## config.mk

```make
export PLATFORM = asap7
export DESIGN_NAME = job_sched_rr
export DESIGN_NICKNAME = d
export VERILOG_FILES = /design/src/rtl/job_sched_rr.sv
export SDC_FILE = /design/constraint.sdc
export NUM_CORES = 1
export LEC_CHECK = 0
export BUFFER_PORTS_ARGS = -buffer_cell BUFx2_ASAP7_75t_R
export CORE_AREA = 1.5 1.5 5.6 5.8
export CORNER = BC
export DETAILED_ROUTE_END_ITERATION = 10
export DIE_AREA = 0 0 7.1 7.3
export PLACE_DENSITY = 0.69
export SLEW_MARGIN = 20
export SYNTH_ARGS = -nofsm -noshare
export SYNTH_HDL_FRONTEND = slang
export SYNTH_SLANG_ARGS = --single-unit
```

## constraint.sdc

```tcl
# times in ps, capacitances in fF
create_clock -name clk -period 150 [get_ports clk]
set_clock_uncertainty 15 [all_clocks]
set_input_delay 0 -clock clk [delete_from_list [all_inputs] [get_ports clk]]
set_output_delay 0 -clock clk [all_outputs]
set_load 2 [all_outputs]
```

## src/rtl/job_sched_rr.sv

```systemverilog
// Round-robin scheduler sharing one start/done worker among NUM_REQ requesters.
// Optional watchdog abort of stuck jobs is compiled in with JOB_SCHED_WATCHDOG_EN.
//
// state    | meaning
// ---------+----------------------------------------------------------
// IDLE     | waiting for worker_ready and any req; picks next requester
// LAUNCH   | worker_start pulse for the granted requester
// WAIT     | waiting for worker_done (watchdog counts here if enabled)
// COMPLETE | ack pulse to granted requester, advance rr pointer
// ABORT    | watchdog expired: ack + timeout_err, advance rr pointer
module job_sched_rr #(
  parameter int NUM_REQ = 4,
  parameter int ID_W    = $clog2(NUM_REQ),
  parameter int TIMEOUT = 255
) (
  input  logic               clk,
  input  logic               rst,
  input  logic [NUM_REQ-1:0] req,
  output logic [NUM_REQ-1:0] ack,
  output logic [ID_W-1:0]    grant_id,
  output logic               busy,
  input  logic               worker_ready,
  output logic               worker_start,
  input  logic               worker_done,
  output logic               timeout_err
);

`ifdef JOB_SCHED_WATCHDOG_EN
  typedef enum logic [2:0] {S_IDLE, S_LAUNCH, S_WAIT, S_COMPLETE, S_ABORT} state_t;
`else
  typedef enum logic [1:0] {S_IDLE, S_LAUNCH, S_WAIT, S_COMPLETE} state_t;
`endif

  localparam logic [ID_W-1:0] LAST_ID = ID_W'(NUM_REQ - 1);

  state_t              state, state_nxt;
  logic [ID_W-1:0]     ptr, ptr_nxt, grant_nxt;
  logic [ID_W-1:0]     sel_id;
  logic                sel_valid;
  logic [2*NUM_REQ-1:0] req_dbl;
  logic [NUM_REQ-1:0]  req_rot;
  logic [ID_W:0]       sum;

  // Rotate req so bit 0 is the requester at ptr; scan downward so the
  // lowest rotated offset (closest to ptr) wins.
  always_comb begin
    req_dbl   = {req, req};
    req_rot   = NUM_REQ'(req_dbl >> ptr);
    sel_valid = 1'b0;
    sel_id    = '0;
    sum       = '0;
    for (int i = NUM_REQ - 1; i >= 0; i--) begin
      if (req_rot[i]) begin
        sum = {1'b0, ptr} + (ID_W+1)'(i);
        if (sum >= (ID_W+1)'(NUM_REQ)) sum = sum - (ID_W+1)'(NUM_REQ);
        sel_id    = sum[ID_W-1:0];
        sel_valid = 1'b1;
      end
    end
  end

`ifdef JOB_SCHED_WATCHDOG_EN
  logic [15:0] wd_cnt, wd_cnt_nxt;
  logic        wd_hit;
  assign wd_hit = ((wd_cnt + 16'd1) == 16'(TIMEOUT));
`endif

  always_comb begin
    state_nxt    = state;
    ptr_nxt      = ptr;
    grant_nxt    = grant_id;
    busy         = (state != S_IDLE);
    worker_start = 1'b0;
    ack          = '0;
    timeout_err  = 1'b0;
`ifdef JOB_SCHED_WATCHDOG_EN
    wd_cnt_nxt   = wd_cnt;
`endif
    case (state)
      S_IDLE: begin
        if (worker_ready && sel_valid) begin
          grant_nxt = sel_id;
          state_nxt = S_LAUNCH;
        end
      end
      S_LAUNCH: begin
        worker_start = 1'b1;
        state_nxt    = S_WAIT;
`ifdef JOB_SCHED_WATCHDOG_EN
        wd_cnt_nxt   = '0;
`endif
      end
      S_WAIT: begin
`ifdef JOB_SCHED_WATCHDOG_EN
        wd_cnt_nxt = wd_cnt + 16'd1;
        // done takes priority over a simultaneous expiry
        if (worker_done)  state_nxt = S_COMPLETE;
        else if (wd_hit)  state_nxt = S_ABORT;
`else
        if (worker_done)  state_nxt = S_COMPLETE;
`endif
      end
      S_COMPLETE: begin
        ack       = NUM_REQ'(1) << grant_id;
        ptr_nxt   = (grant_id == LAST_ID) ? '0 : grant_id + ID_W'(1);
        state_nxt = S_IDLE;
      end
`ifdef JOB_SCHED_WATCHDOG_EN
      S_ABORT: begin
        ack         = NUM_REQ'(1) << grant_id;
        timeout_err = 1'b1;
        ptr_nxt     = (grant_id == LAST_ID) ? '0 : grant_id + ID_W'(1);
        state_nxt   = S_IDLE;
      end
`endif
      default: state_nxt = S_IDLE;
    endcase
  end

  always_ff @(posedge clk or posedge rst) begin
    if (rst) begin
      state    <= S_IDLE;
      ptr      <= '0;
      grant_id <= '0;
`ifdef JOB_SCHED_WATCHDOG_EN
      wd_cnt   <= '0;
`endif
    end else begin
      state    <= state_nxt;
      ptr      <= ptr_nxt;
      grant_id <= grant_nxt;
`ifdef JOB_SCHED_WATCHDOG_EN
      wd_cnt   <= wd_cnt_nxt;
`endif
    end
  end

endmodule

```

* Word-level counts from Yosys, hierarchy flattened
Index checks and enable logic that the tools add are counted.
** Word-level totals
- Register bits after elaboration :: 6
- Input bits :: 8
- Output and inout port bits :: 9
- Logic and storage cells :: 46
** Operators by class
- Add/sub/neg operators :: 8
- Order comparisons :: 4
- Equality and inequality tests :: 6
- Shifts and indexed selects :: 2
- Multiplexer cells :: 18
- Reductions and logical operators :: 5
** Operators with widths (count)
- 2-bit two-way mux :: 11
- 3-bit >= comparator (second input constant) :: 3
- 2-bit case mux with 4 select lines :: 1
- 8-bit by 2-bit >> shifter with 4-bit output :: 1
- 2-bit by 1-bit subtractor with 2-bit output (second input constant) :: 4
- 2-bit by 2-bit adder with 3-bit output (second input constant) :: 2
- 2-bit equality test (second input constant) :: 3
- 1-bit two-way mux :: 5
- 4-bit two-way mux :: 1
- 2-bit != test (second input constant) :: 2
- 2-bit AND reduction :: 2
- 1-bit by 2-bit << shifter with 4-bit output (first input constant) :: 1
- 2-bit by 1-bit adder with 3-bit output (second input constant) :: 1
- 2-bit by 3-bit >= comparator with 1-bit output (second input constant) :: 1
- 2-bit by 1-bit adder with 2-bit output (second input constant) :: 1
- 2-bit by 1-bit equality test with 1-bit output (second input constant) :: 1
- 2-bit zero test :: 1
- 2-bit nonzero test :: 1
- 1-bit logical AND :: 1

* Logic depth before layout (Yosys ltp)
Gate-level depths: netlist (run 1).
- Word-level depth :: 8
- Depth in mapped cells :: 5
- Depth with buffers taken out :: 5

* Worst setup path after synthesis (run 1)
Ideal clock, no wire load.
- Path kind :: flip-flop to flip-flop
- Start :: reg state[0]
- End :: reg grant_id[1]
- Setup time :: 15.5 ps
- Data arrival time :: 125.0 ps
- Data required time :: 119.5 ps
- Slack :: -5.5 ps
- Stages on the path, launching flop included :: 5
- Buffers on the path :: 0
- Clock period less this slack :: 155.5 ps
- Path through :: DFFASRHQNx1 -> AND4x2 -> OAI21x1 -> AO21x1 -> OAI21x1
** Between the ends
- Longest elaborated chain between the ends :: 2
** RTL lines
- from (decl) :: line 36 : state_t state, state_nxt;
- from (signal assigned) :: line 129 : state <= state_nxt;
- 2-bit zero test :: line 79 : case (state)
- 2-bit AND reduction (no line)
- to (signal assigned) :: line 131 : grant_id <= grant_nxt;
- to (decl) :: line 20 : output logic [ID_W-1:0] grant_id,
No other way between the ends.
A chain may end at the register's enable or synchronous reset.

* Final worst setup path (run 1)
- Start :: reg state[0]
- End :: out ack[0]
** Between the ends
- Longest elaborated chain between the ends :: 2
** RTL lines
- 2-bit equality test :: line 79
- 4-bit two-way mux :: line 79
- to (decl) :: line 19 : output logic [NUM_REQ-1:0] ack,
No other way between the ends.

==> results of run 1 <==
-- worst reg2reg max path, stage by stage, from the launching register on --
cell and delay, ps:
DFFASRHQNx1 49, INVx2 13, AO21x1 14, AO32x1 17, OA21x2 15, AO21x2 14
-- path summary, 6_finish.rpt --
path                              start          end  slack (ps)  cells after the start
max                            state[0]       ack[0]          -8                      4
min                        worker_ready  grant_id[1]           3                      6
max reg2reg                      ptr[1]  grant_id[0]       -0.05                      5
min reg2reg                 grant_id[1]  grant_id[1]          41                      2
max in group asynchronous           rst     state[0]         101                      6
min in group asynchronous           rst     state[1]           6                      6
-- power groups by stage --
stage	clock, uW	sequential, uW	combinational [uW]
6_report	48.0	136	340
5_1_grt	50.3	138	355
4_1_cts	48.4	136	327
3_5_place_dp	0	136	296
3_3_place_gp	0	136	294
2_1_floorplan	0	153	169
-- logic make-up (layout without fill, tap and decap cells) --
| family | Yosys count | in the layout | synth area share |
|---|---|---|---|
| buffers and inverters | 10 | 52 | 0.0811 |
| flip-flops | 6 | 6 | 0.383 |
| XOR/XNOR | 1 | 1 | 0.0270 |
| AND/OR/NAND/NOR | 16 | 16 | 0.243 |
| other | 2 | 7 | 0.0147 |
| AO/OA/AOI/OAI | 15 | 15 | 0.251 |
-- registers in the layout (all words and copies together) (netlist names) --
register / flops
grant_id: 2
ptr: 2
state: 2
-- metal layers --
| layer | GRT usage | wire [um] |
|---|---|---|
| M7 | 0 | 0 |
| M6 | 0 | 0 |
| M5 | 0.0144 | 4 |
| M4 | 0.0308 | 21 |
| M3 | 0.0750 | 72 |
| M2 | 0.0685 | 55 |
-- what timing repair did --
item | 4_1_cts | 5_1_grt
resized for setup | 2 | 0
endpoints found under the setup margin | 5 | 5
hold buffers | 13 | 0
cloned | 0 | 0
endpoints found under the hold margin | 8 | 0
pin swaps | 1 | 1
setup buffers | 2 | 2
-- per-stage QoR --
stage	hold WS [ps]	setup slack [ps]	util
2_1_floorplan	-17.4	-3.65	-
3_3_place_gp	-6.37	2.32	0.533
3_5_place_dp	-6.46	1.18	0.533
4_1_cts	2.86	-7.92	0.617
5_1_grt	3.95	-11.6	0.628
6_report	2.85	-8.32	0.628
-- cells in the final DEF, fill, tap and decap left out, types with 2 or more instances in the layout --
master	count
BUFx3	14
OAI21x1	2
TIEHIx1	6
NAND2x1	3
OR3x1	2
AND3x1	2
NOR2x1	5
AO21x1	7
INVx1	8
OA21x2	3
BUFx2	29
DFFASRHQNx1	6
-- cell type report --
cell class,instances,area (sq um),area share
multi-input combinational,32,3.09,0.300
sequential,6,2.27,0.221
timing repair buffer,40,3.12,0.303
inverter,9,0.408,0.0397
tap,30,0.875,0.0850
tie,7,0.306,0.0297
clock buffer,3,0.219,0.0212
==> results_dict.tcl, run 1 <==
set metrics [dict create \
    status "finished with violations" \
    violations "setup timing" \
    first_global_vias 577 \
    syn_inst 50 \
    rsz0062_at_grt "true" \
    wl_um 153 \
    grt-ovfl-total 0 \
    power_density_nw_per_um2 50800 \
    cts_tree "done" \
    relSlewSlack 0.883 \
    path_buf_inv 2 \
    detail-route-antenna-nets 0 \
    dp_hpwl_um 118 \
    vias_per_cell 4.84 \
    clkPwrFrac 0.092 \
    h-tree-depth 1 \
    path_max_fanout 5 \
    worstMarginPinSlew_ps 37.5 \
    cts_buffer_depth 2 \
    core_sq_um 16.4 \
    seqPwrFrac 0.259 \
    grt_start_max_net_pins 7 \
    grt_first_pass_wirelength_um 243 \
    path_delay_family "flip-flops" \
    drc 0 \
    routedWlPerCell_um 1.20 \
    placement_rows 15 \
    setup_viol 5 \
    postPlaceCellArea_sq_um 8.75 \
    hold_viol 0 \
    yosys_warnings 1 \
    worst_hold_path_type "in -> reg" \
    io_buffers 15 \
    ys_seq_area_frac 0.383 \
    crit_chain "BUFx3 > NOR2x1 > AND3x1 > BUFx2" \
    slowest_delay_ps 43 \
    synthTopCellsByCount "INVx1, AO21x1, DFFASRHQNx1" \
    drive_above_1_share 0.536 \
    syn-cell-area_sq_um 5.93 \
    dr.pass1.iters 2 \
    synth_seq_cells 6 \
    yosys.area.top_type "DFFASRHQNx1" \
    vias 615 \
    stdcell_count 127 \
    ys.flop_type "DFFASRHQNx1" \
    post-synth-top-count-cell "INVx1" \
    power.switching_uw 194 \
    clk_pin_slew_worst_paths_ps 9 \
    grt.total_usage 0.0384 \
    crit_arrival_ps 143 \
    tns_ps -30.7 \
    max_freq_mhz 6320 \
    startpoint_type "flip-flop" \
    total_power_uw 523 \
    cts_num_sinks 6 \
    dp_cells 107 \
    min_period_over_period 1.06 \
    io_pins 17 \
    worst_slack_ps -8.32 \
    intPower_uw 329 \
    final_nets 107 \
    final_area_sq_um 10.3 \
    numCtsBuffers 3 \
    cts_root_buffer "BUFx2" \
    combinationalPowerShare 0.649 \
    dieArea_sq_um 51.8 \
    p_leak_uw 0.00528 \
    cp_slowest_cell "DFFASRHQNx1" \
    end_kind "output pin" \
    drt-initial-drc-count 6 \
    vdd_drop_max_v 0.0101 \
    clk_latency_ps 27 \
    die_x_um 7.10 \
    dieHeight_um 7.30 \
    yosysTopAreaCellShare 0.383 \
    layout-area-overhead-vs-synth_pct 73.5 \
    cp.required_ps 135 \
    antennaDiodeCount 0 \
    fillCellCount 109 \
    final.min_clock_period_ps 158 \
    p_sw_frac 0.370 \
    ys_types 21 \
    slew_viol_final 0 \
    initial_utilization 0.362 \
    maxCapViolations 0 \
    synthArstFlopShare 1.00 \
    gp_congestion 0.503 \
    syn_avg_cell_area_sq_um 0.119 \
    synthTopCellsByArea "DFFASRHQNx1, AO21x1, NOR2x1" \
    crit_type "reg -> out" \
]
Power figures use the tool's default switching activity.
==> run 2: changes to the inputs <==
--- a/config.mk
+++ b/config.mk
@@ -10,6 +10,7 @@
 export CORNER = BC
 export DETAILED_ROUTE_END_ITERATION = 10
 export DIE_AREA = 0 0 7.1 7.3
+export MAX_ROUTING_LAYER = M5
 export PLACE_DENSITY = 0.69
 export SLEW_MARGIN = 20
 export SYNTH_ARGS = -nofsm -noshare
==> run 2 against run 1 <==
The run still ends with setup timing unresolved. Maximum frequency is 0.12% higher. Critical path type unchanged. Wire length stayed put. First-iteration DRC count stayed put.
==> results_dict.tcl, run 2 (synthesized netlist as in run 1, its figures left out) <==
set metrics [dict create \
    drt-initial-drc-count 6 \
    grt-ovfl-total 0 \
    drive_above_1_share 0.536 \
    antennaDiodeCount 0 \
    whs_ps 2.89 \
    post-place-ws_ps 1.15 \
    startpoint_type "flip-flop" \
    rr_startpoint "ptr[1]" \
    worstMarginPinSlew_ps 37.4 \
    layout-area-overhead-vs-synth_pct 73.5 \
    cts_buffer_depth 2 \
    path_max_fanout 5 \
    initial_utilization 0.362 \
    numCtsBuffers 3 \
    rsz0062_at_grt "true" \
    io_buffers 15 \
    m4_length_um 18 \
    grt.total_usage 0.0500 \
    wl_um 153 \
    clk_latency_ps 27 \
    vias_per_cell 4.83 \
    r2r_slack_ps -0.1 \
    h-tree-depth 1 \
    final.min_clock_period_ps 158 \
    detail-route-antenna-nets 0 \
    clk_pin_slew_worst_paths_ps 9 \
    largestRegisters "grant_id x2, ptr x2, state x2" \
    cts_tree "done" \
    first_global_vias 584 \
    m2_length_um 58 \
    routedWlPerCell_um 1.20 \
    placement_rows 15 \
    vdd_drop_max_v 0.0101 \
    cts_root_buffer "BUFx2" \
    final_cell_mix "BUFx2, BUFx3, INVx1" \
    min_period_over_period 1.05 \
    relSlewSlack 0.883 \
    worst_slack_ps -8.14 \
    stdcell_count 127 \
    r2r_cells 5 \
    setup_viol 5 \
    die_x_um 7.10 \
    violations "setup timing" \
    hold_viol 0 \
    grt_start_max_net_pins 7 \
    core_sq_um 16.4 \
    tns_ps -30.6 \
    io_pins 17 \
    worstSetupEndpoint "ack[0]" \
    dp_hpwl_um 118 \
    total_power_uw 523 \
    dieArea_sq_um 51.8 \
    cts_num_sinks 6 \
    drc 0 \
    cp_slowest_cell "DFFASRHQNx1" \
    slowest_delay_ps 43 \
    p_leak_uw 0.00528 \
    cp.required_ps 135 \
    dp_cells 107 \
    grt_first_pass_wirelength_um 241 \
    r2r-end "grant_id[0]" \
    slew_viol_final 0 \
    layout_commonest_cell "BUFx2" \
    vias 614 \
    crit_type "reg -> out" \
    crit_arrival_ps 143 \
    gp_congestion 0.558 \
    dr.pass1.iters 2 \
    route.m3.wl_um 70 \
    worst_hold_path_type "in -> reg" \
    crit_path_start "state[0]" \
    crit_chain "BUFx3 > NOR2x1 > AND3x1 > BUFx2" \
    final_nets 107 \
    status "finished with violations" \
    power_density_nw_per_um2 50800 \
    max_freq_mhz 6320 \
    maxCapViolations 0 \
    end_kind "output pin" \
    dieHeight_um 7.30 \
]
[run 2: repair_timing]
item / CTS / global route
gates cloned: 0 / 0
pin swaps: 1 / 1
resized for setup: 2 / 0
hold buffers: 13 / 0
endpoints found under the hold margin: 8 / 0
setup endpoints to repair: 5 / 5
setup buffers: 2 / 2
[run 2: layer usage]
layer	share of wire	track usage	up-vias
M2	0.38	0.0720	324
M5	0.033	0.0170	0
M3	0.46	0.0731	30
M7	0	-	-
M6	0	-	0
M4	0.12	0.0268	10
M1	-	-	250
[run 2: cell type report]
type / count / area, sq um
Fill cell: 109 / 6.11
Timing Repair Buffer: 40 / 3.12
Multi-Input combinational cell: 32 / 3.09
Sequential cell: 6 / 2.27
Tap cell: 30 / 0.875
Inverter: 9 / 0.408
Tie cell: 7 / 0.306
Clock buffer: 3 / 0.219
[run 2: power breakdown]
part           leakage, uW  switching (uW)  total, uW  internal (uW)
clock network     0.000130            21.4       48.0           26.5
registers         0.000704            29.6        136            106
logic              0.00445             143        340            197
[run 2: through the flow]
stage / cell area, sq um / util
after CTS: 10.1 / 0.617
after floorplan: 6.15 / -
after global routing: 10.3 / 0.628
final: 10.3 / 0.628
after global placement: 8.75 / 0.533
after detailed placement: 8.75 / 0.533
[run 2: how the worst min path moves through the flow]
stage               depth (start not counted)    startpoint  slack [ps]           to
global placement                            2           rst          -6  grant_id[0]
finish                                      6  worker_ready           3  grant_id[1]
global route                                6  worker_ready           4  grant_id[1]
floorplan                                   1           rst         -17  grant_id[0]
detailed placement                          2           rst          -6     state[1]
CTS                                         6  worker_ready           3  grant_id[1]
[run 2: worst max-delay path, delay by kind of cell (launching register included)]
family                 cells  cell delay [ps]
and+or+nand+nor            2               37
DFF                        1               43
buffers and inverters      2               35
==> run 3: changes to the inputs <==
--- a/config.mk
+++ b/config.mk
@@ -12,6 +12,7 @@
 export DIE_AREA = 0 0 7.1 7.3
 export MAX_ROUTING_LAYER = M5
 export PLACE_DENSITY = 0.69
+export SKIP_LAST_GASP = 1
 export SLEW_MARGIN = 20
 export SYNTH_ARGS = -nofsm -noshare
 export SYNTH_HDL_FRONTEND = slang
==> run 3 against run 2 <==
The flow still finishes with violations (setup timing). Register-to-register slack is essentially flat. Wire length did not move. Sequential share of layout area did not move. Clock power about the same. First-iteration DRC count stayed put. Utilization stayed put. Final area is the same. Maximum frequency stayed put.
==> results_dict.tcl, run 3 (synthesized netlist as in run 1, its figures left out) <==
set metrics [dict create \
    dieHeight_um 7.30 \
    crit_chain "BUFx3 > NOR2x1 > AND3x1 > BUFx2" \
    dieArea_sq_um 51.8 \
    m4_length_um 18 \
    cts_tree "done" \
    clk_latency_ps 27 \
    h-tree-depth 1 \
    final_cell_mix "BUFx2, BUFx3, INVx1" \
    first_global_vias 584 \
    seq_area_sq_um 2.27 \
    drc 0 \
    vias 614 \
    final.min_clock_period_ps 158 \
    total_power_uw 523 \
    placement_rows 15 \
    power_density_nw_per_um2 50800 \
    stdcell_count 127 \
    grt_first_pass_wirelength_um 241 \
    core_sq_um 16.4 \
    dr.pass1.iters 2 \
    startpoint_type "flip-flop" \
    grt.total_usage 0.0500 \
    layout-area-overhead-vs-synth_pct 73.5 \
    min_period_over_period 1.05 \
    fillCellCount 109 \
    multi_input_area_sq_um 3.09 \
    clk_pin_slew_worst_paths_ps 9 \
    route.m3.wl_um 70 \
    numCtsBuffers 3 \
    path_buf_inv 2 \
    final_nets 107 \
    cp_slowest_cell "DFFASRHQNx1" \
    antennaDiodeCount 0 \
    routedWlPerCell_um 1.20 \
    grt_start_max_net_pins 7 \
    crit_type "reg -> out" \
    final_util 0.628 \
    hold_viol 0 \
    crit_arrival_ps 143 \
    worst_hold_path_type "in -> reg" \
    path_delay_family "flip-flops" \
    rsz0062_at_grt "true" \
    path_max_fanout 5 \
    slew_viol_final 0 \
    p_leak_uw 0.00528 \
    worst_slack_ps -8.14 \
    dp_cells 107 \
    detail-route-antenna-nets 0 \
    gp_congestion 0.558 \
    drive_above_1_share 0.536 \
    top_layer_used "M5" \
    cts_buffer_depth 2 \
    io_buffers 15 \
    worstMarginPinSlew_ps 37.4 \
    end_kind "output pin" \
    vias_per_cell 4.83 \
    maxCapViolations 0 \
    grt-ovfl-total 0 \
    dp_hpwl_um 118 \
    status "finished with violations" \
    max_freq_mhz 6320 \
    cp.required_ps 135 \
    initial_utilization 0.362 \
    slowest_delay_ps 43 \
    drt-initial-drc-count 6 \
    die_x_um 7.10 \
    cts_num_sinks 6 \
    m2_length_um 58 \
    cts_root_buffer "BUFx2" \
    wl_um 153 \
    vdd_drop_max_v 0.0101 \
    layout_commonest_cell "BUFx2" \
    io_pins 17 \
    largestRegisters "grant_id x2, ptr x2, state x2" \
    violations "setup timing" \
    setup_viol 5 \
    relSlewSlack 0.883 \
]
## run 3: tightest hold or removal path, delay by kind of cell
kind,cells,cell delay (ps)
AO/OA/AOI/OAI,3,21
buffers and inverters,2,22
AND/OR/NAND/NOR,1,12
## run 3: stage by stage
step	hold slack [ps]	cell area, sq um	setup TNS [ps]	setup WS (ps)
global route	3.94	10.3	-47.6	-11.6
CTS	2.86	10.1	-30.7	-7.96
floorplan	-17.4	6.15	-3.65	-3.65
detailed placement	-6.45	8.75	0	1.15
global placement	-6.36	8.75	0	2.31
finish	2.89	10.3	-30.6	-8.14
## run 3: power breakdown
| group | switching [uW] | internal (uW) | total [uW] |
|---|---|---|---|
| combinational | 143 | 197 | 340 |
| sequential | 29.6 | 106 | 136 |
| clock | 21.4 | 26.5 | 48.0 |
| total | 194 | 329 | 523 |
## run 3: what timing repair did
item	in CTS	in global routing
endpoints found under the hold margin	8	0
pin swaps	1	0
hold buffers	13	0
gates resized for setup	2	0
setup buffers	2	2
endpoints found under the setup margin	5	5
## run 3: final timing paths
check                             start           to  slack, ps  cells past startpoint
min in group asynchronous           rst     state[1]          6                      6
min reg2reg                 grant_id[1]  grant_id[1]         41                      2
max                            state[0]       ack[0]         -8                      4
max reg2reg                      ptr[1]  grant_id[0]       -0.1                      5
max in group asynchronous           rst     state[0]        101                      6
min                        worker_ready  grant_id[1]          3                      6
## run 3: cell type report
type                       count  share of cell area
clock buffer                   3              0.0212
inverter                       9              0.0397
multi-input combinational     32               0.300
sequential                     6               0.221
tap                           30              0.0850
tie                            7              0.0297
timing repair buffer          40               0.303
## run 3: layer usage
| layer | vias up | track usage |
|---|---|---|
| M1 | 250 | - |
| M2 | 324 | 0.0720 |
| M3 | 30 | 0.0731 |
| M4 | 10 | 0.0268 |
| M5 | 0 | 0.0170 |
| M6 | 0 | - |
| M7 | - | - |
